This design was run with modified .lib files in place of the original ASAP7 PDK's. Gate delays, capacitances and power were changed (see the excerpt below), so these are not the results of the original ASAP7. The PDK's .lef, .gds and wire RC files are unchanged.

## src/rtl/drygascon128_ctrl.sv

```systemverilog
// Command sequencer for the drygascon128 permutation core.
// Streams C/X/I words into the core, launches G, waits for the core to go
// idle, then streams R (or C) words back out one word per handshake.
//
// state   | meaning
// --------+-----------------------------------------------------------
// IDLE    | waiting for a command; cmd_ready follows core_idle
// LOAD_C  | taking 10 input words into C
// LOAD_X  | taking 4 input words into X
// ABSORB  | taking 4 input words as I for an F command
// START   | one-cycle core_start pulse
// WAIT    | first cycle blind, then wait for core_idle
// RD_REQ  | one-cycle core_rd_r / core_rd_c request
// RD_HOLD | capture core_dout, hold out_valid until out_ready
module drygascon128_ctrl #(
   parameter int ROUNDS = 11
) (
   input  logic        clk,
   input  logic        rst,
   input  logic        clk_en,
   input  logic        cmd_valid,
   output logic        cmd_ready,
   input  logic [1:0]  cmd_op,
   input  logic [3:0]  cmd_ds,
   input  logic        in_valid,
   output logic        in_ready,
   input  logic [31:0] in_data,
   output logic        out_valid,
   input  logic        out_ready,
   output logic [31:0] out_data,
   output logic        out_last,
   output logic [31:0] core_din,
   output logic [3:0]  core_ds,
   output logic [3:0]  core_rounds,
   output logic        core_wr_c,
   output logic        core_wr_x,
   output logic        core_wr_i,
   output logic        core_start,
   output logic        core_rd_c,
   output logic        core_rd_r,
   input  logic [31:0] core_dout,
   input  logic        core_idle
);

   localparam logic [2:0] ST_IDLE    = 3'd0;
   localparam logic [2:0] ST_LOAD_C  = 3'd1;
   localparam logic [2:0] ST_LOAD_X  = 3'd2;
   localparam logic [2:0] ST_ABSORB  = 3'd3;
   localparam logic [2:0] ST_START   = 3'd4;
   localparam logic [2:0] ST_WAIT    = 3'd5;
   localparam logic [2:0] ST_RD_REQ  = 3'd6;
   localparam logic [2:0] ST_RD_HOLD = 3'd7;

   localparam logic [1:0] OP_LOAD_CX = 2'd0;
   localparam logic [1:0] OP_F       = 2'd1;
   localparam logic [1:0] OP_G       = 2'd2;
   localparam logic [1:0] OP_READ_C  = 2'd3;

   localparam logic [3:0] ROUNDS_W = 4'(ROUNDS);

   logic [2:0]  state;
   logic [3:0]  wcnt;
   logic [1:0]  op_q;
   logic [3:0]  ds_q;
   logic [3:0]  rounds_q;

   logic        live;
   logic        load_state;
   logic        cmd_fire;
   logic        in_fire;
   logic        rd_req;
   logic        rd_last;

   // Handshakes are only offered in cycles that can actually advance the FSM,
   // so an upstream never sees a transfer that the controller then drops.
   assign live       = clk_en & ~rst;
   assign load_state = (state == ST_LOAD_C) | (state == ST_LOAD_X) | (state == ST_ABSORB);
   assign cmd_ready  = live & (state == ST_IDLE) & core_idle;
   assign in_ready   = live & load_state;
   assign cmd_fire   = cmd_valid & cmd_ready;
   assign in_fire    = in_valid & in_ready;

   assign core_din    = in_data;
   assign core_ds     = ds_q;
   assign core_rounds = rounds_q;

   // Every strobe is decoded from a distinct state, so at most one is ever high.
   assign core_wr_c  = in_fire & (state == ST_LOAD_C);
   assign core_wr_x  = in_fire & (state == ST_LOAD_X);
   assign core_wr_i  = in_fire & (state == ST_ABSORB);
   assign core_start = live & (state == ST_START);
   assign rd_req     = live & (state == ST_RD_REQ);
   assign core_rd_c  = rd_req & (op_q == OP_READ_C);
   assign core_rd_r  = rd_req & (op_q != OP_READ_C);

   assign rd_last = (op_q == OP_READ_C) ? (wcnt == 4'd9) : (wcnt == 4'd3);

   // Sequencer: command decode, word counting and output register.
   always_ff @(posedge clk) begin
      if (clk_en) begin
         if (rst) begin
            state     <= ST_IDLE;
            wcnt      <= 4'd0;
            op_q      <= OP_LOAD_CX;
            ds_q      <= 4'd0;
            rounds_q  <= 4'd0;
            out_valid <= 1'b0;
            out_last  <= 1'b0;
            out_data  <= 32'd0;
         end else begin
            case (state)
               ST_IDLE: begin
                  if (cmd_fire) begin
                     op_q     <= cmd_op;
                     ds_q     <= cmd_ds;
                     rounds_q <= ROUNDS_W;
                     wcnt     <= 4'd0;
                     case (cmd_op)
                        OP_LOAD_CX: state <= ST_LOAD_C;
                        OP_F:       state <= ST_ABSORB;
                        OP_G:       state <= ST_START;
                        default:    state <= ST_RD_REQ;
                     endcase
                  end
               end
               ST_LOAD_C: begin
                  if (in_fire) begin
                     if (wcnt == 4'd9) begin
                        wcnt  <= 4'd0;
                        state <= ST_LOAD_X;
                     end else begin
                        wcnt <= wcnt + 4'd1;
                     end
                  end
               end
               ST_LOAD_X: begin
                  if (in_fire) begin
                     if (wcnt == 4'd3) begin
                        wcnt  <= 4'd0;
                        state <= ST_IDLE;
                     end else begin
                        wcnt <= wcnt + 4'd1;
                     end
                  end
               end
               ST_ABSORB: begin
                  if (in_fire) begin
                     if (wcnt == 4'd3) begin
                        wcnt  <= 4'd0;
                        state <= ST_START;
                     end else begin
                        wcnt <= wcnt + 4'd1;
                     end
                  end
               end
               ST_START: begin
                  state <= ST_WAIT;
               end
               ST_WAIT: begin
                  // wcnt doubles as the "first WAIT cycle seen" flag; core_idle
                  // may still show the pre-start value in that cycle.
                  if (wcnt == 4'd0) begin
                     wcnt <= 4'd1;
                  end else if (core_idle) begin
                     wcnt  <= 4'd0;
                     state <= ST_RD_REQ;
                  end
               end
               ST_RD_REQ: begin
                  state <= ST_RD_HOLD;
               end
               ST_RD_HOLD: begin
                  if (!out_valid) begin
                     out_data  <= core_dout;
                     out_valid <= 1'b1;
                     out_last  <= rd_last;
                  end else if (out_ready) begin
                     out_valid <= 1'b0;
                     out_last  <= 1'b0;
                     if (rd_last) begin
                        wcnt  <= 4'd0;
                        state <= ST_IDLE;
                     end else begin
                        wcnt  <= wcnt + 4'd1;
                        state <= ST_RD_REQ;
                     end
                  end
               end
               default: begin
                  state <= ST_IDLE;
               end
            endcase
         end
      end
   end

endmodule

```

## config.mk

```make
export PLATFORM = asap7
export DESIGN_NAME = drygascon128_ctrl
export DESIGN_NICKNAME = d
export VERILOG_FILES = /design/src/rtl/drygascon128_ctrl.sv
export SDC_FILE = /design/constraint.sdc
export NUM_CORES = 1
export LEC_CHECK = 0
export BC_NLDM_LIB_FILES = /design/modified/asap7sc7p5t_AO_RVT_FF_nldm_211120.lib /design/modified/asap7sc7p5t_INVBUF_RVT_FF_nldm_220122.lib /design/modified/asap7sc7p5t_OA_RVT_FF_nldm_211120.lib /design/modified/asap7sc7p5t_SIMPLE_RVT_FF_nldm_211120.lib /design/modified/asap7sc7p5t_SEQ_RVT_FF_nldm_220123.lib
export BUFFER_PORTS_ARGS = -buffer_cell BUFx2_ASAP7_75t_R
export CAP_MARGIN = 0
export CELL_PAD_IN_SITES_DETAIL_PLACEMENT = 1
export CELL_PAD_IN_SITES_GLOBAL_PLACEMENT = 2
export CORE_AREA = 2.5 2.5 17.4 11.7
export CORNER = BC
export CTS_BUF_LIST = BUFx2_ASAP7_75t_R BUFx4_ASAP7_75t_R BUFx8_ASAP7_75t_R
export DETAILED_ROUTE_END_ITERATION = 10
export DIE_AREA = 0 0 19.9 14.2
export PLACE_DENSITY_LB_ADDON = 0.1
export SETUP_SLACK_MARGIN = 2.0
export SLEW_MARGIN = 20
export SYNTH_ARGS = -nofsm -noshare
export SYNTH_HDL_FRONTEND = slang
export SYNTH_SLANG_ARGS = --single-unit
```

## constraint.sdc

```tcl
# times in ps, capacitances in fF
create_clock -name clk -period 390 [get_ports clk]
set_input_delay 58.5 -clock clk [delete_from_list [all_inputs] [get_ports clk]]
set_output_delay 58.5 -clock clk [all_outputs]
set_load 2 [all_outputs]
```

## asap7_excerpts/config.mk

```make
# Excerpt of asap7/config.mk
# A value set with ?= is a default, which the design's own settings replace.
export DONT_USE_CELLS          = *x1p*_ASAP7* *xp*_ASAP7*
export DONT_USE_CELLS          += SDF* ICG*
export IO_PLACER_H             ?= M4
export IO_PLACER_V             ?= M5
export MIN_ROUTING_LAYER       ?= M2
export MIN_CLK_ROUTING_LAYER   ?= M4
export MAX_ROUTING_LAYER       ?= M7
```

## asap7_excerpts/tech.lef

```lef
# Excerpt of asap7/lef/asap7_tech_1x_201209.lef
LAYER M1
  TYPE ROUTING ;
  DIRECTION VERTICAL ;
  PITCH 0.036 ;
  WIDTH 0.018 ;
END M1
LAYER M2
  TYPE ROUTING ;
  DIRECTION HORIZONTAL ;
  WIDTH 0.018 ;
  PITCH 0.045 0.036 ;
END M2
LAYER M3
  TYPE ROUTING ;
  DIRECTION VERTICAL ;
  PITCH 0.036 ;
  WIDTH 0.018 ;
END M3
LAYER M4
  TYPE ROUTING ;
  DIRECTION HORIZONTAL ;
  PITCH 0.048 ;
  WIDTH 0.024 ;
END M4
LAYER M5
  TYPE ROUTING ;
  DIRECTION VERTICAL ;
  PITCH 0.048 ;
  WIDTH 0.024 ;
END M5
LAYER M6
  TYPE ROUTING ;
  DIRECTION HORIZONTAL ;
  PITCH 0.064 ;
  WIDTH 0.032 ;
END M6
LAYER M7
  TYPE ROUTING ;
  DIRECTION VERTICAL ;
  PITCH 0.064 ;
  WIDTH 0.032 ;
  TYPE ROUTING ;
  DIRECTION VERTICAL ;
END M7
# Excerpt of asap7/lef/asap7sc7p5t_28_R_1x_220121a.lef
SITE asap7sc7p5t
  CLASS CORE ;
  SIZE 0.054 BY 0.270 ;
END asap7sc7p5t
```

## asap7_excerpts/setRC.tcl

```tcl
# Excerpt of asap7/setRC.tcl
# Resistance in kohm and capacitance in fF, per um of wire. Final timing uses extracted values instead.
set_layer_rc -layer M2 -resistance 4.62311E-02 -capacitance 1.84542E-01
set_layer_rc -layer M3 -resistance 3.63251E-02 -capacitance 1.53955E-01
set_layer_rc -layer M4 -resistance 2.03083E-02 -capacitance 1.89434E-01
set_layer_rc -layer M5 -resistance 1.93005E-02 -capacitance 1.71593E-01
set_layer_rc -layer M6 -resistance 1.18619E-02 -capacitance 1.76146E-01
set_layer_rc -layer M7 -resistance 1.25311E-02 -capacitance 1.47030E-01
set_wire_rc -signal -resistance 3.23151E-02 -capacitance 1.73323E-01
set_wire_rc -clock -resistance 5.13971E-02 -capacitance 1.44549E-01
```

## asap7_excerpts/modified/cells.lib

```liberty
/* modified .lib: these are not the original PDK's values */
/* An excerpt, not the whole library; the values are the modified ones that the flow read. It holds,
   for a selection of cell families, the type with the most instances after synthesis of the first
   run. Some cells of the worst setup path after synthesis of the first run are included. Delay
   tables are given for some arcs of that path, cut to the rows and columns near its slews and
   loads. Of an arc's conditions, only those that set its delay on the path are kept. The other
   tables are samples, cut to their first index points. All files have the units and conditions of
   the first. Everything else is left out. */
/* /design/modified/asap7sc7p5t_AO_RVT_FF_nldm_211120.lib (modified) */
library (asap7sc7p5t_AO_RVT_FF_nldm_211120) {
  delay_model : table_lookup;
  capacitive_load_unit (1,ff);
  leakage_power_unit : "1pW";
  time_unit : "1ps";
  voltage_unit : "1V";
  nom_voltage : 0.77;
  lu_table_template (delay_template_7x7_x1) {
    variable_1 : input_net_transition;
    variable_2 : total_output_net_capacitance;
  }
  power_lut_template (power_template_7x7_x1) {
    variable_1 : input_transition_time;
    variable_2 : total_output_net_capacitance;
  }
  cell (AO221x2_ASAP7_75t_R) {
    area : 0.16038;
    pin (Y) {
      direction : output;
      function : "(A1 * A2) + (B1 * B2) + (C)";
      timing () {
        related_pin : "B2";
        timing_sense : positive_unate;
        timing_type : combinational;
        when : "(A1 * !A2 * B1 * !C)";
        cell_fall (delay_template_7x7_x1) {
          index_1 ("20, 40, 80");
          index_2 ("1.44, 2.88");
          values ( \
            "42.3595, 46.7805", \
            "50.8505, 55.2858", \
            "63.3606, 67.9811" \
          );
        }
      }
    }
    pin (A1) {
      direction : input;
      capacitance : 0.613014;
    }
    pin (A2) {
      direction : input;
      capacitance : 0.572632;
    }
    pin (B1) {
      direction : input;
      capacitance : 0.667636;
    }
    pin (B2) {
      direction : input;
      capacitance : 0.628443;
    }
    pin (C) {
      direction : input;
      capacitance : 0.624778;
    }
  }
  cell (AO22x1_ASAP7_75t_R) {
    area : 0.13122;
    leakage_power () {
      value : 43.1266;
    }
    pin (Y) {
      direction : output;
      function : "(A1 * A2) + (B1 * B2)";
      internal_power () {
        related_pin : "B2";
        when : "(!A1 * !A2 * B1)";
        rise_power (power_template_7x7_x1) {
          index_1 ("5, 10, 20");
          index_2 ("0.72, 1.44");
          values ( \
            "0.214702, 0.223481", \
            "0.207417, 0.215685", \
            "0.200964, 0.206492" \
          );
        }
      }
    }
    pin (A1) {
      direction : input;
      capacitance : 0.485692;
    }
    pin (A2) {
      direction : input;
      capacitance : 0.527779;
    }
    pin (B1) {
      direction : input;
      capacitance : 0.514199;
    }
    pin (B2) {
      direction : input;
      capacitance : 0.545371;
    }
  }
}
/* /design/modified/asap7sc7p5t_INVBUF_RVT_FF_nldm_220122.lib (modified) */
library (asap7sc7p5t_INVBUF_RVT_FF_nldm_211120) {
  lu_table_template (delay_template_7x7_x1) {
    variable_1 : input_net_transition;
    variable_2 : total_output_net_capacitance;
  }
  power_lut_template (power_template_7x7_x1) {
    variable_1 : input_transition_time;
    variable_2 : total_output_net_capacitance;
  }
  cell (BUFx12f_ASAP7_75t_R) {
    area : 0.26244;
    pin (Y) {
      direction : output;
      function : "A";
      timing () {
        related_pin : "A";
        timing_sense : positive_unate;
        timing_type : combinational;
        cell_fall (delay_template_7x7_x1) {
          index_1 ("5, 10");
          index_2 ("5.76, 11.52");
          values ( \
            "10.5367, 12.0391", \
            "11.9151, 13.4186" \
          );
        }
      }
    }
    pin (A) {
      direction : input;
      capacitance : 2.41963;
    }
  }
  cell (BUFx2_ASAP7_75t_R) {
    area : 0.0729;
    leakage_power () {
      value : 46.9684;
    }
    pin (Y) {
      direction : output;
      function : "A";
      internal_power () {
        related_pin : "A";
        rise_power (power_template_7x7_x1) {
          index_1 ("5, 10, 20");
          index_2 ("1.44, 2.88, 5.76");
          values ( \
            "0.346973, 0.362807, 0.379613", \
            "0.336587, 0.350375, 0.366374", \
            "0.327769, 0.337402, 0.345972" \
          );
        }
      }
    }
    pin (A) {
      direction : input;
      capacitance : 0.536649;
    }
  }
  cell (INVx1_ASAP7_75t_R) {
    area : 0.04374;
    leakage_power () {
      value : 18.2651;
    }
    pin (Y) {
      direction : output;
      function : "!A";
      timing () {
        related_pin : "A";
        timing_sense : negative_unate;
        timing_type : combinational;
        cell_rise (delay_template_7x7_x1) {
          index_1 ("5, 10");
          index_2 ("1.44, 2.88, 5.76");
          values ( \
            "11.7952, 18.1581, 30.708", \
            "14.5622, 20.8964, 33.5117" \
          );
        }
      }
    }
    pin (A) {
      direction : input;
      capacitance : 0.847808;
    }
  }
}
/* /design/modified/asap7sc7p5t_OA_RVT_FF_nldm_211120.lib (modified) */
library (asap7sc7p5t_OA_RVT_FF_nldm_211120) {
  lu_table_template (delay_template_7x7_x1) {
    variable_1 : input_net_transition;
    variable_2 : total_output_net_capacitance;
  }
  cell (OA211x2_ASAP7_75t_R) {
    area : 0.11664;
    leakage_power () {
      value : 47.2441;
    }
    pin (Y) {
      direction : output;
      function : "(A1 * B * C) + (A2 * B * C)";
      timing () {
        related_pin : "B";
        timing_sense : positive_unate;
        timing_type : combinational;
        when : "(A1 * A2 * C)";
        cell_fall (delay_template_7x7_x1) {
          index_1 ("80, 160");
          index_2 ("1.44, 2.88");
          values ( \
            "80.3271, 85.388", \
            "107.711, 113.348" \
          );
        }
      }
    }
    pin (A1) {
      direction : input;
      capacitance : 0.606106;
    }
    pin (A2) {
      direction : input;
      capacitance : 0.638869;
    }
    pin (B) {
      direction : input;
      capacitance : 0.489459;
    }
    pin (C) {
      direction : input;
      capacitance : 0.500932;
    }
  }
}
/* /design/modified/asap7sc7p5t_SIMPLE_RVT_FF_nldm_211120.lib (modified) */
library (asap7sc7p5t_SIMPLE_RVT_FF_nldm_250407) {
  lu_table_template (delay_template_7x7) {
    variable_1 : input_net_transition;
    variable_2 : total_output_net_capacitance;
  }
  cell (AND2x2_ASAP7_75t_R) {
    area : 0.08748;
    pin (Y) {
      direction : output;
      function : "(A * B)";
      timing () {
        related_pin : "A";
        timing_sense : positive_unate;
        timing_type : combinational;
        cell_rise (delay_template_7x7) {
          index_1 ("10, 20");
          index_2 ("2.88, 5.76");
          values ( \
            "25.7675, 31.9081", \
            "28.2661, 34.4249" \
          );
        }
      }
    }
    pin (A) {
      direction : input;
      capacitance : 0.582493;
    }
    pin (B) {
      direction : input;
      capacitance : 0.594321;
    }
  }
  cell (AND3x1_ASAP7_75t_R) {
    area : 0.08748;
    cell_leakage_power : 38.0446;
    leakage_power () {
      value : 38.0446;
    }
    pin (Y) {
      direction : output;
      function : "(A * B * C)";
    }
    pin (A) {
      direction : input;
      capacitance : 0.672922;
    }
    pin (B) {
      direction : input;
      capacitance : 0.63082;
    }
    pin (C) {
      direction : input;
      capacitance : 0.66478;
    }
  }
  cell (NAND2x1_ASAP7_75t_R) {
    area : 0.08748;
    cell_leakage_power : 53.3066;
    leakage_power () {
      value : 53.3066;
    }
    pin (Y) {
      direction : output;
      function : "(!A) + (!B)";
      timing () {
        related_pin : "A";
        timing_sense : negative_unate;
        timing_type : combinational;
        cell_rise (delay_template_7x7) {
          index_1 ("5, 10, 20");
          index_2 ("0.72, 1.44, 2.88");
          values ( \
            "12.0202, 15.1237, 21.1564", \
            "14.5607, 17.6827, 23.7565", \
            "19.0562, 22.7709, 29.0842" \
          );
        }
      }
    }
    pin (A) {
      direction : input;
      capacitance : 1.38109;
    }
    pin (B) {
      direction : input;
      capacitance : 1.3831;
    }
  }
  cell (NOR2x1_ASAP7_75t_R) {
    area : 0.08748;
    cell_leakage_power : 23.3952;
    leakage_power () {
      value : 23.3952;
    }
    pin (Y) {
      direction : output;
      function : "(!A * !B)";
      timing () {
        related_pin : "A";
        timing_sense : negative_unate;
        timing_type : combinational;
        cell_rise (delay_template_7x7) {
          index_1 ("5, 10");
          index_2 ("0.72, 1.44, 2.88");
          values ( \
            "5.90341, 7.54702, 10.7617", \
            "6.96379, 8.65986, 11.8906" \
          );
        }
      }
    }
    pin (A) {
      direction : input;
      capacitance : 1.42717;
    }
    pin (B) {
      direction : input;
      capacitance : 1.44649;
    }
  }
  cell (OR3x4_ASAP7_75t_R) {
    area : 0.13122;
    cell_leakage_power : 121.24;
    leakage_power () {
      value : 121.24;
    }
    pin (Y) {
      direction : output;
      function : "(A) + (B) + (C)";
      timing () {
        related_pin : "A";
        timing_sense : positive_unate;
        timing_type : combinational;
        cell_rise (delay_template_7x7) {
          index_1 ("5, 10, 20");
          index_2 ("2.88, 5.76");
          values ( \
            "18.0803, 21.0664", \
            "19.9908, 22.9742", \
            "23.6095, 26.5766" \
          );
        }
      }
    }
    pin (A) {
      direction : input;
      capacitance : 0.876959;
    }
    pin (B) {
      direction : input;
      capacitance : 0.821835;
    }
    pin (C) {
      direction : input;
      capacitance : 0.860647;
    }
  }
  cell (TIELOx1_ASAP7_75t_R) {
    area : 0.04374;
    cell_leakage_power : 0.654035;
    leakage_power () {
      value : 0.654035;
    }
    pin (L) {
      direction : output;
      function : "0";
    }
  }
}
/* /design/modified/asap7sc7p5t_SEQ_RVT_FF_nldm_220123.lib (modified) */
library (asap7sc7p5t_SEQ_RVT_FF_nldm_220123) {
  lu_table_template (delay_template_7x7) {
    variable_1 : input_net_transition;
    variable_2 : total_output_net_capacitance;
  }
  power_lut_template (passive_power_template_7x1) {
    variable_1 : input_transition_time;
  }
  cell (DFFHQNx1_ASAP7_75t_R) {
    area : 0.2916;
    leakage_power () {
      value : 87.4048;
    }
    pin (QN) {
      direction : output;
      function : "IQN";
      timing () {
        related_pin : "CLK";
        timing_sense : non_unate;
        timing_type : rising_edge;
        cell_rise (delay_template_7x7) {
          index_1 ("5, 10");
          index_2 ("0.72, 1.44");
          values ( \
            "34.0924, 37.4571", \
            "35.6811, 39.0055" \
          );
        }
      }
    }
    pin (CLK) {
      direction : input;
      capacitance : 0.715154;
      internal_power () {
        when : "(!D * !QN)";
        fall_power (passive_power_template_7x1) {
          index_1 ("5, 10, 20");
          values ( \
            "0.978117, 0.970222, 0.963195" \
          );
        }
      }
    }
    pin (D) {
      direction : input;
      capacitance : 0.851249;
    }
    ff (IQN,IQNN) {
      clocked_on : "CLK";
      next_state : "!D";
    }
  }
}
```

Results with the modified .lib:
# Word-level counts from Yosys, hierarchy flattened
# Cells that the tools add are included.
dict set report totals {
  ff_bits 51
  elab_cells 107
  inputBits 77
}
dict set report op_classes {
  n_reduce_logical 14
  n_addsub 1
  eq_ne 28
  n_bitwise 16
  muxes 40
}
# cell n
set ops {}
lappend ops {{32-bit two-way mux} 2}
lappend ops {{4-bit two-way mux} 14}
lappend ops {{3-bit two-way mux} 12}
lappend ops {{3-bit inequality test (second input constant)} 8}
lappend ops {{3-bit one-hot mux with 8 select lines} 1}
lappend ops {{4-bit one-hot mux with 5 select lines} 1}
lappend ops {{1-bit AND} 13}
lappend ops {{3-bit equality test (second input constant)} 4}
lappend ops {{3-bit by 2-bit inequality test with 1-bit output (second input constant)} 4}
lappend ops {{12-bit AND reduction} 1}
lappend ops {{3-bit one-hot mux with 3 select lines} 1}
lappend ops {{3-bit AND reduction} 3}
lappend ops {{8-bit AND reduction} 1}
lappend ops {{1-bit two-way mux} 7}
lappend ops {{3-bit by 2-bit equality test with 1-bit output (second input constant)} 2}
lappend ops {{2-bit nonzero test} 3}
lappend ops {{6-bit nonzero test} 1}
lappend ops {{4-bit by 1-bit adder with 4-bit output (second input constant)} 1}
lappend ops {{2-bit equality test (second input constant)} 2}
lappend ops {{4-bit by 2-bit equality test with 1-bit output (second input constant)} 1}
lappend ops {{4-bit equality test (second input constant)} 1}
lappend ops {{4-bit logical NOT} 1}
lappend ops {{2-bit two-way mux} 2}
lappend ops {{2-bit inequality test (second input constant)} 2}
lappend ops {{other kinds (10)} 11}

# Depth between registers and ports, before layout
# Gate-level depths: netlist of the first run.
dict set report depth {
  ltp_word 7
  ltp_mapped 7
  depth_no_buf 5
}

# Worst setup path after synthesis of the first run
# Ideal clock, no wire load.
dict set report synth_timing {
  kind {input port to flip-flop}
  start {input port rst}
  end {register wcnt[1]}
  cell_stages 6
  arrival_time_ps 307.6
  n_path_buf 1
  setup_time_ps 11.8
  setup_slack_ps 70.6
  path_cell_list {BUFx12f INVx1 AND2x2 AOI211x1 OA211x2 AO221x2}
}
dict set report synth_between {
  elab_chain_cells 7
  elab_cells_between_ends 15
}
# item line_no
set synth_lines {}
lappend synth_lines {{start: declaration} 19} ;# input logic rst,
lappend synth_lines {{1-bit inverter} 76} ;# assign live = clk_en & ~rst;
lappend synth_lines {{1-bit AND} 76}
lappend synth_lines {{1-bit AND (2 in series)} 78} ;# assign cmd_ready = live & (state == ST_IDLE) & core_idle;
lappend synth_lines {{1-bit AND} 80} ;# assign cmd_fire = cmd_valid & cmd_ready;
lappend synth_lines {{3-bit inequality test (no line)} n/a}
lappend synth_lines {{8-bit AND reduction (no line)} n/a}
lappend synth_lines {{end signal: assignment} 132} ;# wcnt <= wcnt + 4'd1;
lappend synth_lines {{end signal: assignment} 142} ;# wcnt <= wcnt + 4'd1;
lappend synth_lines {{end signal: assignment} 152} ;# wcnt <= wcnt + 4'd1;
lappend synth_lines {{end: declaration} 62} ;# logic [3:0] wcnt;
# Parallel ways exist; a longest one is shown, timed or not.
# A chain may end at the register's enable or synchronous reset.

# Worst setup path after layout of the first run
dict set report layout_timing {
  start {register state[1]}
  end {register state[2]}
}
dict set report layout_between {
  elab_chain_cells 7
  elab_cells_between_ends 28
}
# item line_no
set layout_lines {}
lappend layout_lines {{start: declaration} 61} ;# logic [2:0] state;
lappend layout_lines {{start signal: assignment} 102} ;# state <= ST_IDLE;
lappend layout_lines {{start signal: assignment} 119} ;# OP_LOAD_CX: state <= ST_LOAD_C;
lappend layout_lines {{start signal: assignment} 120} ;# OP_F: state <= ST_ABSORB;
lappend layout_lines {{3-bit by 1-bit equality test with 1-bit output / 3-bit by 2-bit equality test with 1-bit output (equally long branches)} {77, 111}}
lappend layout_lines {{1-bit OR (2 in series)} 77} ;# assign load_state = (state == ST_LOAD_C) | (state == ST_LOAD_X) | (state == ST_ABSORB);
lappend layout_lines {{1-bit AND} 79} ;# assign in_ready = live & load_state;
lappend layout_lines {{1-bit AND} 81} ;# assign in_fire = in_valid & in_ready;
lappend layout_lines {{3-bit inequality test (no line)} n/a}
lappend layout_lines {{12-bit AND reduction (no line)} n/a}
# Parallel ways exist; a longest one is shown, timed or not.

# Cells and area after synthesis of the first run, for the excerpt's cell types
# cell n total_area_um2
set synth_cells_by_type {}
lappend synth_cells_by_type {INVx1 50 2.187}
lappend synth_cells_by_type {DFFHQNx1 48 13.997}
lappend synth_cells_by_type {BUFx2 45 3.280}
lappend synth_cells_by_type {AO22x1 32 4.199}
lappend synth_cells_by_type {AND3x1 9 0.787}
lappend synth_cells_by_type {NAND2x1 8 0.700}
lappend synth_cells_by_type {OA211x2 7 0.816}
lappend synth_cells_by_type {NOR2x1 7 0.612}
lappend synth_cells_by_type {AND2x2 5 0.437}
lappend synth_cells_by_type {OR3x4 3 0.394}
lappend synth_cells_by_type {BUFx12f 2 0.525}
lappend synth_cells_by_type {AO221x2 1 0.160}
lappend synth_cells_by_type {TIELOx1 1 0.044}
lappend synth_cells_by_type {{types not in the excerpt (21)} 61 7.057}
lappend synth_cells_by_type {total 279 35.196}

# Worst setup path after synthesis of the first run, arc by arc
# Ideal clock, no wire load.
dict set report synth_launch {
  kind {input port to flip-flop}
  port_arrival_ps 58.5
}
# cell pins edge_in_out in_slew_ps load_fF arc_delay_ps t_out_ps
set synth_arcs {}
lappend synth_arcs {BUFx12f A->Y fall->fall 0.0 10.12 10.3 68.8}
lappend synth_arcs {INVx1 A->Y fall->rise 7.4 1.46 13.2 82.0}
lappend synth_arcs {AND2x2 A->Y rise->rise 18.1 3.02 28.1 110.1}
lappend synth_arcs {AOI211x1 A1->Y rise->fall 18.8 7.68 63.2 173.2}
lappend synth_arcs {OA211x2 B->Y fall->fall 117.3 1.29 92.5 265.8}
lappend synth_arcs {AO221x2 B2->Y fall->fall 23.0 0.85 41.8 307.6}
dict set report synth_path_end {
  arrival_time_ps 307.6
  required_time_ps 378.2
  setup_slack_ps 70.6
}

Results with the modified .lib:
==> flow_metrics.tcl, run 1 <==
set metrics [dict create \
    die_w_microns 19.9 \
    finalInstanceArea_sq_um 41.1 \
    worst_path_max_delay_cell "OA211x2" \
    worstSetupPathType "flip-flop to flip-flop" \
    synth_fp_nets 356 \
    period_share_pct 87.8 \
    synthTopCellsByArea "DFFHQNx1 (40%), AO22x1 (12%), BUFx2 (9.3%)" \
    worst-slew-pin-transition_ps 86.6 \
    core_area_sq_um 132 \
    grt_max_degree 33 \
    path_clk_slew_ps 23 \
    tritoncts "built" \
    numCtsBuffers 5 \
    dieArea_sq_um 283 \
    numClockSinks 48 \
    worst_slack_ps 47.4 \
    io_buffers 93 \
    yosysTopAreaCell "DFFHQNx1" \
    place.gp.congestion 0.520 \
    drtIter0Drc 56 \
    hold_class "primary input to flip-flop" \
    antenna_cells 0 \
    wl_m3_microns 361 \
    ys_ff_latch 48 \
    syn-cell-area_sq_um 35.2 \
    finalSetupViolations 0 \
    clk_latency_ps 40 \
    area_delta_synth_final_pct 16.7 \
    worstSetupStartpoint "state[1]$_SDFFCE_PP0P_" \
    post-route-min-period_ps 343 \
    postPlaceCellArea_sq_um 40.0 \
    grt_pass1_vias 2551 \
    cp.arrival_ps 371 \
    rows 33 \
    stdcell_count 402 \
    place_inst 392 \
    relSlewSlack_pct 72.9 \
    rsz0062_at_grt "no" \
    drv_cap 0 \
    start_util_pct 26.6 \
    crit_family "compound AO/OA/AOI/OAI gates" \
    postCtsSetupRepairBufs 0 \
    power_density_nw_per_um2 21200 \
    cts_buffer_depth 2 \
    grt_first_pass_wirelength_mm 1.47 \
    synthCells 279 \
    dr_wl_m4_microns 160 \
    avgRoutedWirePerCell_microns 2.51 \
    leakage_nw 13.3 \
    nets 412 \
    outcome "finished clean" \
    hold_viol 0 \
    dr.pass1.iters 4 \
    synth_top_area_share_pct 39.8 \
    slowest_delay_ps 86 \
    fmax_mhz 2920 \
    crit_buf_inv 1 \
    ys_seq_area_share_pct 39.8 \
    worst_setup_path_end_kind "flip-flop" \
    viasPerCell 6.64 \
    peakVddDrop_mv 3.15 \
    ios 159 \
    synth.avg_cell_area_sq_um 0.126 \
    r2r_start "state[1]$_SDFFCE_PP0P_" \
    cts-root-buf "BUFx4" \
    cp-start-kind "flip-flop" \
    synth_flop_cell "DFFHQNx1" \
    postRouteAntennaNets 0 \
    dpl_worst_slack_ps 29.2 \
    fin_tns_setup_ps 0 \
    grt.total_usage_pct 4.24 \
    drive_above_1_share_pct 41.4 \
    worst_clock_skew_ps 3.40 \
    crit_chain "INVx1 > OA211x2 > AOI211x1 > AND5x1 > AO21x1" \
    critPathMaxFanout 10 \
    drc 0 \
    wl_m2_microns 415 \
    ctsHoldBuffers 0 \
    synthTopCellsByCount "INVx1 (50), DFFHQNx1 (48), BUFx2 (45)" \
    maxSlewViolCount 0 \
    die_h_microns 14.2 \
    hold_start "core_dout[18]" \
    synth_warnings 1 \
    synthArstFlopShare_pct 0 \
    ys_types 34 \
    vias 2669 \
    p_total_mw 0.870 \
    worst_ep_required_time_ps 419 \
    h-tree-depth 2 \
    cts_resized 0 \
    overflow 0 \
    dp_hpwl_microns 799 \
    routed_wl_mm 1.01 \
    synth.most_common_cell "INVx1" \
]
layer usage:
| metal | track usage, % | up-vias |
|---|---|---|
| M2 | 9.02 | 1353 |
| M3 | 6.41 | 181 |
| M7 | 0 | - |
| M5 | 1.73 | 6 |
| M4 | 3.98 | 102 |
| M6 | 0.0862 | 0 |
| M1 | - | 1027 |
placed cells by master (no fill, tap or decap), types with 2 or more instances in the layout:
cell type,synthesis,final
DFFHQNx1,48,48
AND2x2,5,5
AO22x1,32,32
NOR2x1,7,7
NAND2x1,8,8
OAI21x1,5,5
INVx4,1,3
INVx1,50,50
BUFx2,45,93
AND4x1,3,3
OR2x2,2,2
BUFx6f,1,2
AO221x1,2,2
AND3x1,9,9
AOI211x1,4,4
BUFx4,0,5
AO21x1,13,13
AND5x1,3,3
BUFx3,3,6
OA211x2,7,7
OR3x4,3,3
OA21x2,5,5
AO32x1,9,9
AOI21x1,2,2
cell families (layout without fill, tap and decap cells):
| kind of cell | Yosys count | after routing | synth area share (%) |
|---|---|---|---|
| buffers and inverters | 103 | 160 | 18.9 |
| AO/OA/AOI/OAI | 82 | 82 | 28.8 |
| flip-flops | 48 | 48 | 39.8 |
| AND/OR/NAND/NOR | 45 | 45 | 12.3 |
| other | 1 | 1 | 0.124 |
path summary, 6_finish.rpt:
check,end,slack [ps],cells after the start
max,state[2]$_SDFFCE_PP0P_,47,5
min,out_data[18]$_SDFFCE_PP0P_,34,2
max reg2reg,state[2]$_SDFFCE_PP0P_,47,5
min reg2reg,out_last$_SDFFCE_PP0P_,60,2
final cells by class:
class	count	area [sq um]
Clock inverter	3	0.233
Tap cell	66	1.92
Multi-Input combinational cell	127	14.5
Inverter	51	2.27
Fill cell	768	91.2
Clock buffer	5	0.510
Tie cell	1	0.0437
Timing Repair Buffer	101	7.60
Sequential cell	48	14.0
power by group:
group / leakage, nW / switching, mW / internal, mW
sequential: 4.51 / 0.0416 / 0.334
clock: 0.297 / 0.0837 / 0.0529
combinational: 8.53 / 0.155 / 0.202
through the flow:
stage	hold WS [ps]	util, %
2_1_floorplan	57.5	-
5_1_grt	32.2	31.0
6_report	34.1	31.0
3_3_place_gp	59.6	30.3
3_5_place_dp	59.6	30.3
4_1_cts	33.1	30.8
state kept, by name, summed over array words and instances, names as in the netlist:
| name | count |
|---|---|
| core_ds | 4 |
| core_rounds | 1 |
| state | 3 |
| out_data | 32 |
| wcnt | 4 |
| out_valid | 1 |
| op_q | 2 |
| out_last | 1 |
Note: power is estimated with default switching activity, not from simulation.
==> inputs of run 2 (changes only) <==
CELL_PAD_IN_SITES_DETAIL_PLACEMENT = 0   (was 1)
CELL_PAD_IN_SITES_GLOBAL_PLACEMENT = 1   (was 2)
CORE_AREA = 2.5 2.5 15.8 10.7   (was 2.5 2.5 17.4 11.7)
DIE_AREA = 0 0 18.3 13.2   (was 0 0 19.9 14.2)
SKIP_LAST_GASP = 1   (was unset)
Results with the modified .lib:
==> flow_metrics.tcl, run 2 (same netlist as run 1, synthesis figures left out) <==
set metrics [dict create \
    crit_chain "INVx1 > OA211x2 > AOI211x1 > AND5x1 > AO21x1" \
    cp.arrival_ps 366 \
    regMostFlops "out_data" \
    path_clk_slew_ps 22 \
    viasPerCell 6.62 \
    overflow 0 \
    start_util_pct 34.0 \
    routed_wl_microns 929 \
    p_comb_share_pct 41.0 \
    worst_setup_path_end_kind "flip-flop" \
    die_w_microns 18.3 \
    outcome "finished clean" \
    drv_cap 0 \
    antenna_cells 0 \
    vias 2603 \
    place.gp.congestion 0.535 \
    top_layer "M6" \
    dp_hpwl_microns 741 \
    grt.total_usage_pct 4.51 \
    swShare_pct 31.8 \
    postRouteAntennaNets 0 \
    area_delta_synth_final_pct 15.4 \
    worst_clock_skew_ps 3.63 \
    dieArea_sq_um 242 \
    maxSlewViolCount 0 \
    grt_first_pass_wirelength_mm 1.35 \
    worst_ep_required_time_ps 419 \
    critPathMaxFanout 9 \
    drtIter0Drc 25 \
    worstSetupPathType "flip-flop to flip-flop" \
    post-route-min-period_ps 338 \
    hold_viol 0 \
    drc 0 \
    rsz0062_at_grt "no" \
    ios 159 \
    avgRoutedWirePerCell_microns 2.36 \
    nets 411 \
    fmax_mhz 2960 \
    wl_m2_microns 369 \
    numCtsBuffers 5 \
    worst_path_max_delay_cell "OA211x2" \
    p_int_mw 0.587 \
    power_density_nw_per_um2 21200 \
    cp-start-kind "flip-flop" \
    pwr-share-seq_pct 43.7 \
    slowest_delay_ps 86 \
    finalSetupViolations 0 \
    dr.pass1.iters 4 \
    hold_class "primary input to flip-flop" \
    die_h_microns 13.2 \
    postCtsSetupRepairBufs 0 \
    clkPwrFrac_pct 15.3 \
    worst-slew-pin-transition_ps 86.3 \
    tritoncts "built" \
    rows 29 \
    nFillCells 531 \
    numClockSinks 48 \
    h-tree-depth 2 \
    peakVddDrop_mv 3.43 \
    leakage_nw 13.1 \
    period_share_pct 86.6 \
    cts-root-buf "BUFx4" \
    postLayoutCoreUtil_pct 39.2 \
    grt_max_degree 33 \
    relSlewSlack_pct 73.0 \
    largest_reg_flops 32 \
    grt_pass1_vias 2436 \
    io_buffers 93 \
    p_switching_mw 0.274 \
    dpl_worst_slack_ps 50.7 \
    ctsHoldBuffers 0 \
    core_area_sq_um 104 \
    worst_slack_ps 52.3 \
    cts_resized 0 \
    r2r_setup_slack_ps 52 \
    wl_m3_microns 315 \
    cts_buffer_depth 2 \
    fin_tns_setup_ps 0 \
    drive_above_1_share_pct 40.9 \
    final_common_cell "BUFx2" \
    clk_latency_ps 40 \
    dr_wl_m4_microns 164 \
    mostFrequentLayoutCells "BUFx2 (93), INVx1 (51), DFFHQNx1 (48), AO22x1 (32), AO21x1 (13)" \
]
## run 2: changes by cell type in the layout (fill, tap and decap cells not counted)
cell	change
INVx1	+1
BUFx3	+1
INVx2	-1
INVx4	-1
INVx3	+1
BUFx6f	-2
## run 2: stage by stage
stage               hold WS, ps  power, mW  cells  area (sq um)
CTS                        34.1      0.867    393          40.6
detailed placement         59.3      0.740    385          39.9
floorplan                  57.5      0.702    279          35.2
global route               32.7      0.888    393          40.6
finish                     34.7      0.861    393          40.6
global placement           59.0      0.744    385          39.9
## run 2: cell type report
class                           count  area, sq um  share of cell area [%]
Inverter                           51         2.27                    5.60
Tie cell                            1       0.0437                   0.108
Multi-Input combinational cell    127         14.5                    35.7
Sequential cell                    48         14.0                    34.5
Timing Repair Buffer              100         7.39                    18.2
Clock inverter                      3        0.204                   0.503
Tap cell                           58         1.69                    4.17
Clock buffer                        5        0.510                    1.26
## run 2: worst paths after layout
kind                            startpoint  cells past startpoint                          to
setup / recovery    state[1]$_SDFFCE_PP0P_                      5      state[2]$_SDFFCE_PP0P_
hold / removal               core_dout[17]                      2  out_data[17]$_SDFFCE_PP0P_
setup reg to reg    state[1]$_SDFFCE_PP0P_                      5      state[2]$_SDFFCE_PP0P_
hold reg to reg   core_ds[1]$_SDFFCE_PP0P_                      2    core_ds[1]$_SDFFCE_PP0P_
## run 2: per-layer routing
layer	track usage (%)	vias to the layer above
M7	0	-
M6	0.174	0
M5	2.32	12
M4	4.62	111
M3	6.36	171
M2	9.27	1284
M1	-	1025
## run 2: critical path: cells and delay by family, from the launching register on
kind	cells	cell delay (ps)
buf+inv	1	59
flops	1	70
simple gates	1	51
compound gates	3	146
## run 2: power by group through the flow
stage	clock (mW)	sequential (mW)	combinational (mW)
6_report	0.132	0.376	0.353
5_1_grt	0.141	0.379	0.368
4_1_cts	0.136	0.376	0.355
3_5_place_dp	0	0.387	0.354
3_3_place_gp	0	0.387	0.357
2_1_floorplan	0	0.362	0.340
==> inputs of run 3 (changes only) <==
ABC_AREA = 1   (was unset)
CORE_AREA = 2.5 2.5 16.5 11.2   (was 2.5 2.5 15.8 10.7)
DIE_AREA = 0 0 19 13.7   (was 0 0 18.3 13.2)
GPL_TIMING_DRIVEN = 0   (was unset)
Results with the modified .lib:
==> flow_metrics.tcl, run 3 <==
set metrics [dict create \
    dieArea_sq_um 260 \
    slowest_delay_ps 46 \
    mostFrequentLayoutCells "BUFx2 (165), INVx1 (91), NOR2x1 (50), DFFHQNx1 (48), AOI22x1 (32)" \
    finalInstanceArea_sq_um 53.0 \
    p_switching_mw 0.319 \
    drtIter0Drc 23 \
    crit_family "simple AND/OR/NAND/NOR gates" \
    worst_path_max_delay_cell "DFFHQNx1" \
    grt.total_usage_pct 5.28 \
    power_density_nw_per_um2 16000 \
    routed_wl_mm 1.16 \
    start_util_pct 35.5 \
    synth_top_area_share_pct 33.8 \
    postPlaceCellArea_sq_um 52.3 \
    dr.pass1.iters 4 \
    nFillCells 663 \
    avgRoutedWirePerCell_microns 2.11 \
    syn-cell-area_sq_um 41.5 \
    cts_resized 0 \
    swShare_pct 37.6 \
    relSlewSlack_pct 66.5 \
    leakage_nw 19.4 \
    die_w_microns 19 \
    pwr-share-seq_pct 35.8 \
    critPathMaxFanout 9 \
    worst-slew-pin-transition_ps 107 \
    cp-start-kind "flip-flop" \
    synth_comb_area_leader "buffers and inverters" \
    synth-compound-area-share_pct 19.1 \
    finalSetupViolations 0 \
    h-tree-depth 2 \
    nets 565 \
    place.gp.congestion 0.532 \
    ctsHoldBuffers 0 \
    final_common_cell "BUFx2" \
    synthCells 357 \
    postRouteAntennaNets 0 \
    tritoncts "built" \
    synthXorXnorAreaFrac_pct 0.387 \
    regMostFlops "out_data" \
    antenna_cells 0 \
    ys_types 29 \
    cts_buffer_depth 2 \
    worst_setup_path_end_kind "output port" \
    grt_max_degree 15 \
    die_h_microns 13.7 \
    drc 0 \
    synth.avg_cell_area_sq_um 0.116 \
    synth_flop_cell "DFFHQNx1" \
    synth.most_common_cell "INVx1" \
    largest_reg_flops 32 \
    synthTopCellsByArea "DFFHQNx1 (34%), AOI22x1 (11%), NOR2x1 (11%)" \
    numClockSinks 48 \
    maxSlewViolCount 0 \
    cp.arrival_ps 227 \
    outcome "finished clean" \
    ys_ff_latch 48 \
    yosysTopAreaCell "DFFHQNx1" \
    numCtsBuffers 5 \
    ys_seq_area_share_pct 33.8 \
    peakVddDrop_mv 4.08 \
    synth_fp_nets 434 \
    worst_ep_required_time_ps 332 \
    overflow 0 \
    area_delta_synth_final_pct 27.8 \
    crit_chain "BUFx12f > INVx4 > OAI21x1 > NOR3x1 > AND2x2 > BUFx2" \
    core_area_sq_um 117 \
    fmax_mhz 3500 \
    io_buffers 124 \
    hold_class "primary input to flip-flop" \
    fin_tns_setup_ps 0 \
    hold_viol 0 \
    worstSetupPathType "flip-flop to output port" \
    grt_first_pass_wirelength_mm 1.72 \
    post-route-min-period_ps 286 \
    synthTopCellsByCount "INVx1 (91), NOR2x1 (50), DFFHQNx1 (48)" \
    rows 31 \
    synth_warnings 1 \
    period_share_pct 73.2 \
    synthArstFlopShare_pct 0 \
    synth-simple-area-share_pct 23.0 \
    drive_above_1_share_pct 41.8 \
    clk_latency_ps 40 \
    cts-root-buf "BUFx4" \
    synth_adder_area_share_pct 0 \
    viasPerCell 5.62 \
    dp_hpwl_mm 1.03 \
    p_int_mw 0.528 \
    crit_buf_inv 3 \
    p_comb_share_pct 48.6 \
    worst_clock_skew_ps 3.91 \
    ios 159 \
    rsz0062_at_grt "no" \
    vias 3090 \
    path_clk_slew_ps 23 \
    clkPwrFrac_pct 15.6 \
    drv_cap 0 \
    grt_pass1_vias 3054 \
    postCtsSetupRepairBufs 0 \
]
run 3: final timing paths:
kind | startpoint | endpoint | slack, ps | cells after the start
worst max-delay path | state[0]$_SDFFCE_PP0P_ | core_wr_c | 104 | 6
worst min-delay path | core_dout[15] | out_data[15]$_SDFFCE_PP0P_ | 37 | 3
worst max register to register | state[0]$_SDFFCE_PP0P_ | wcnt[2]$_SDFFCE_PP0P_ | 116 | 9
worst min register to register | core_ds[3]$_SDFFCE_PP0P_ | core_ds[3]$_SDFFCE_PP0P_ | 43 | 1
run 3: kinds of logic after synthesis:
kind of cell / count (synthesis)
xor gates and xnor gates: 1
DFF: 48
AOI/OAI and AO/OA: 60
and+or+nand+nor: 92
buffers and inverters: 155
other: 1
run 3: final cells by class:
| type | instances | area (sq um) | share of cell area, % |
|---|---|---|---|
| Clock buffer | 5 | 0.510 | 0.963 |
| Tap cell | 62 | 1.81 | 3.41 |
| Sequential cell | 48 | 14.0 | 26.4 |
| Tie cell | 1 | 0.0437 | 0.0826 |
| Timing Repair Buffer | 124 | 9.04 | 17.1 |
| Clock inverter | 2 | 0.175 | 0.330 |
| Inverter | 104 | 5.04 | 9.52 |
| Buffer | 51 | 4.74 | 8.94 |
| Multi-Input combinational cell | 153 | 17.6 | 33.3 |
run 3: worst register-to-register path, stage by stage, from the launching register on:
cell      delay, ps
DFFHQNx1         46
BUFx12f          16
INVx4            15
OAI21x1          36
NOR3x1           27
OAI21x1          46
NOR3x2           30
INVx6            26
NOR2x1           14
NOR2x1            8
run 3: layer usage:
| metal | track usage, % | routed length, microns |
|---|---|---|
| M7 | 0 | 0 |
| M6 | 0 | 0 |
| M5 | 3.19 | 112 |
| M4 | 5.24 | 204 |
| M3 | 7.49 | 387 |
| M2 | 10.7 | 453 |
run 3: stage by stage:
| step | worst slack [ps] | cells | total power, mW | utilization [%] | hold WS (ps) |
|---|---|---|---|---|---|
| after floorplan | 120 | 357 | 0.660 | - | 41.5 |
| after global placement | 87.3 | 543 | 0.727 | 44.8 | 42.4 |
| after detailed placement | 84.4 | 543 | 0.727 | 44.8 | 42.7 |
| after CTS | 104 | 550 | 0.853 | 45.4 | 37.6 |
| after global routing | 94.4 | 550 | 0.872 | 45.4 | 36.6 |
| final | 104 | 550 | 0.846 | 45.4 | 37.4 |
run 3: power groups by stage:
stage / Sequential, mW / Combinational, mW / Clock (mW)
final: 0.303 / 0.411 / 0.132
after global routing: 0.304 / 0.428 / 0.140
after CTS: 0.304 / 0.414 / 0.135
after detailed placement: 0.314 / 0.413 / 0
after global placement: 0.314 / 0.413 / 0
after floorplan: 0.314 / 0.346 / 0
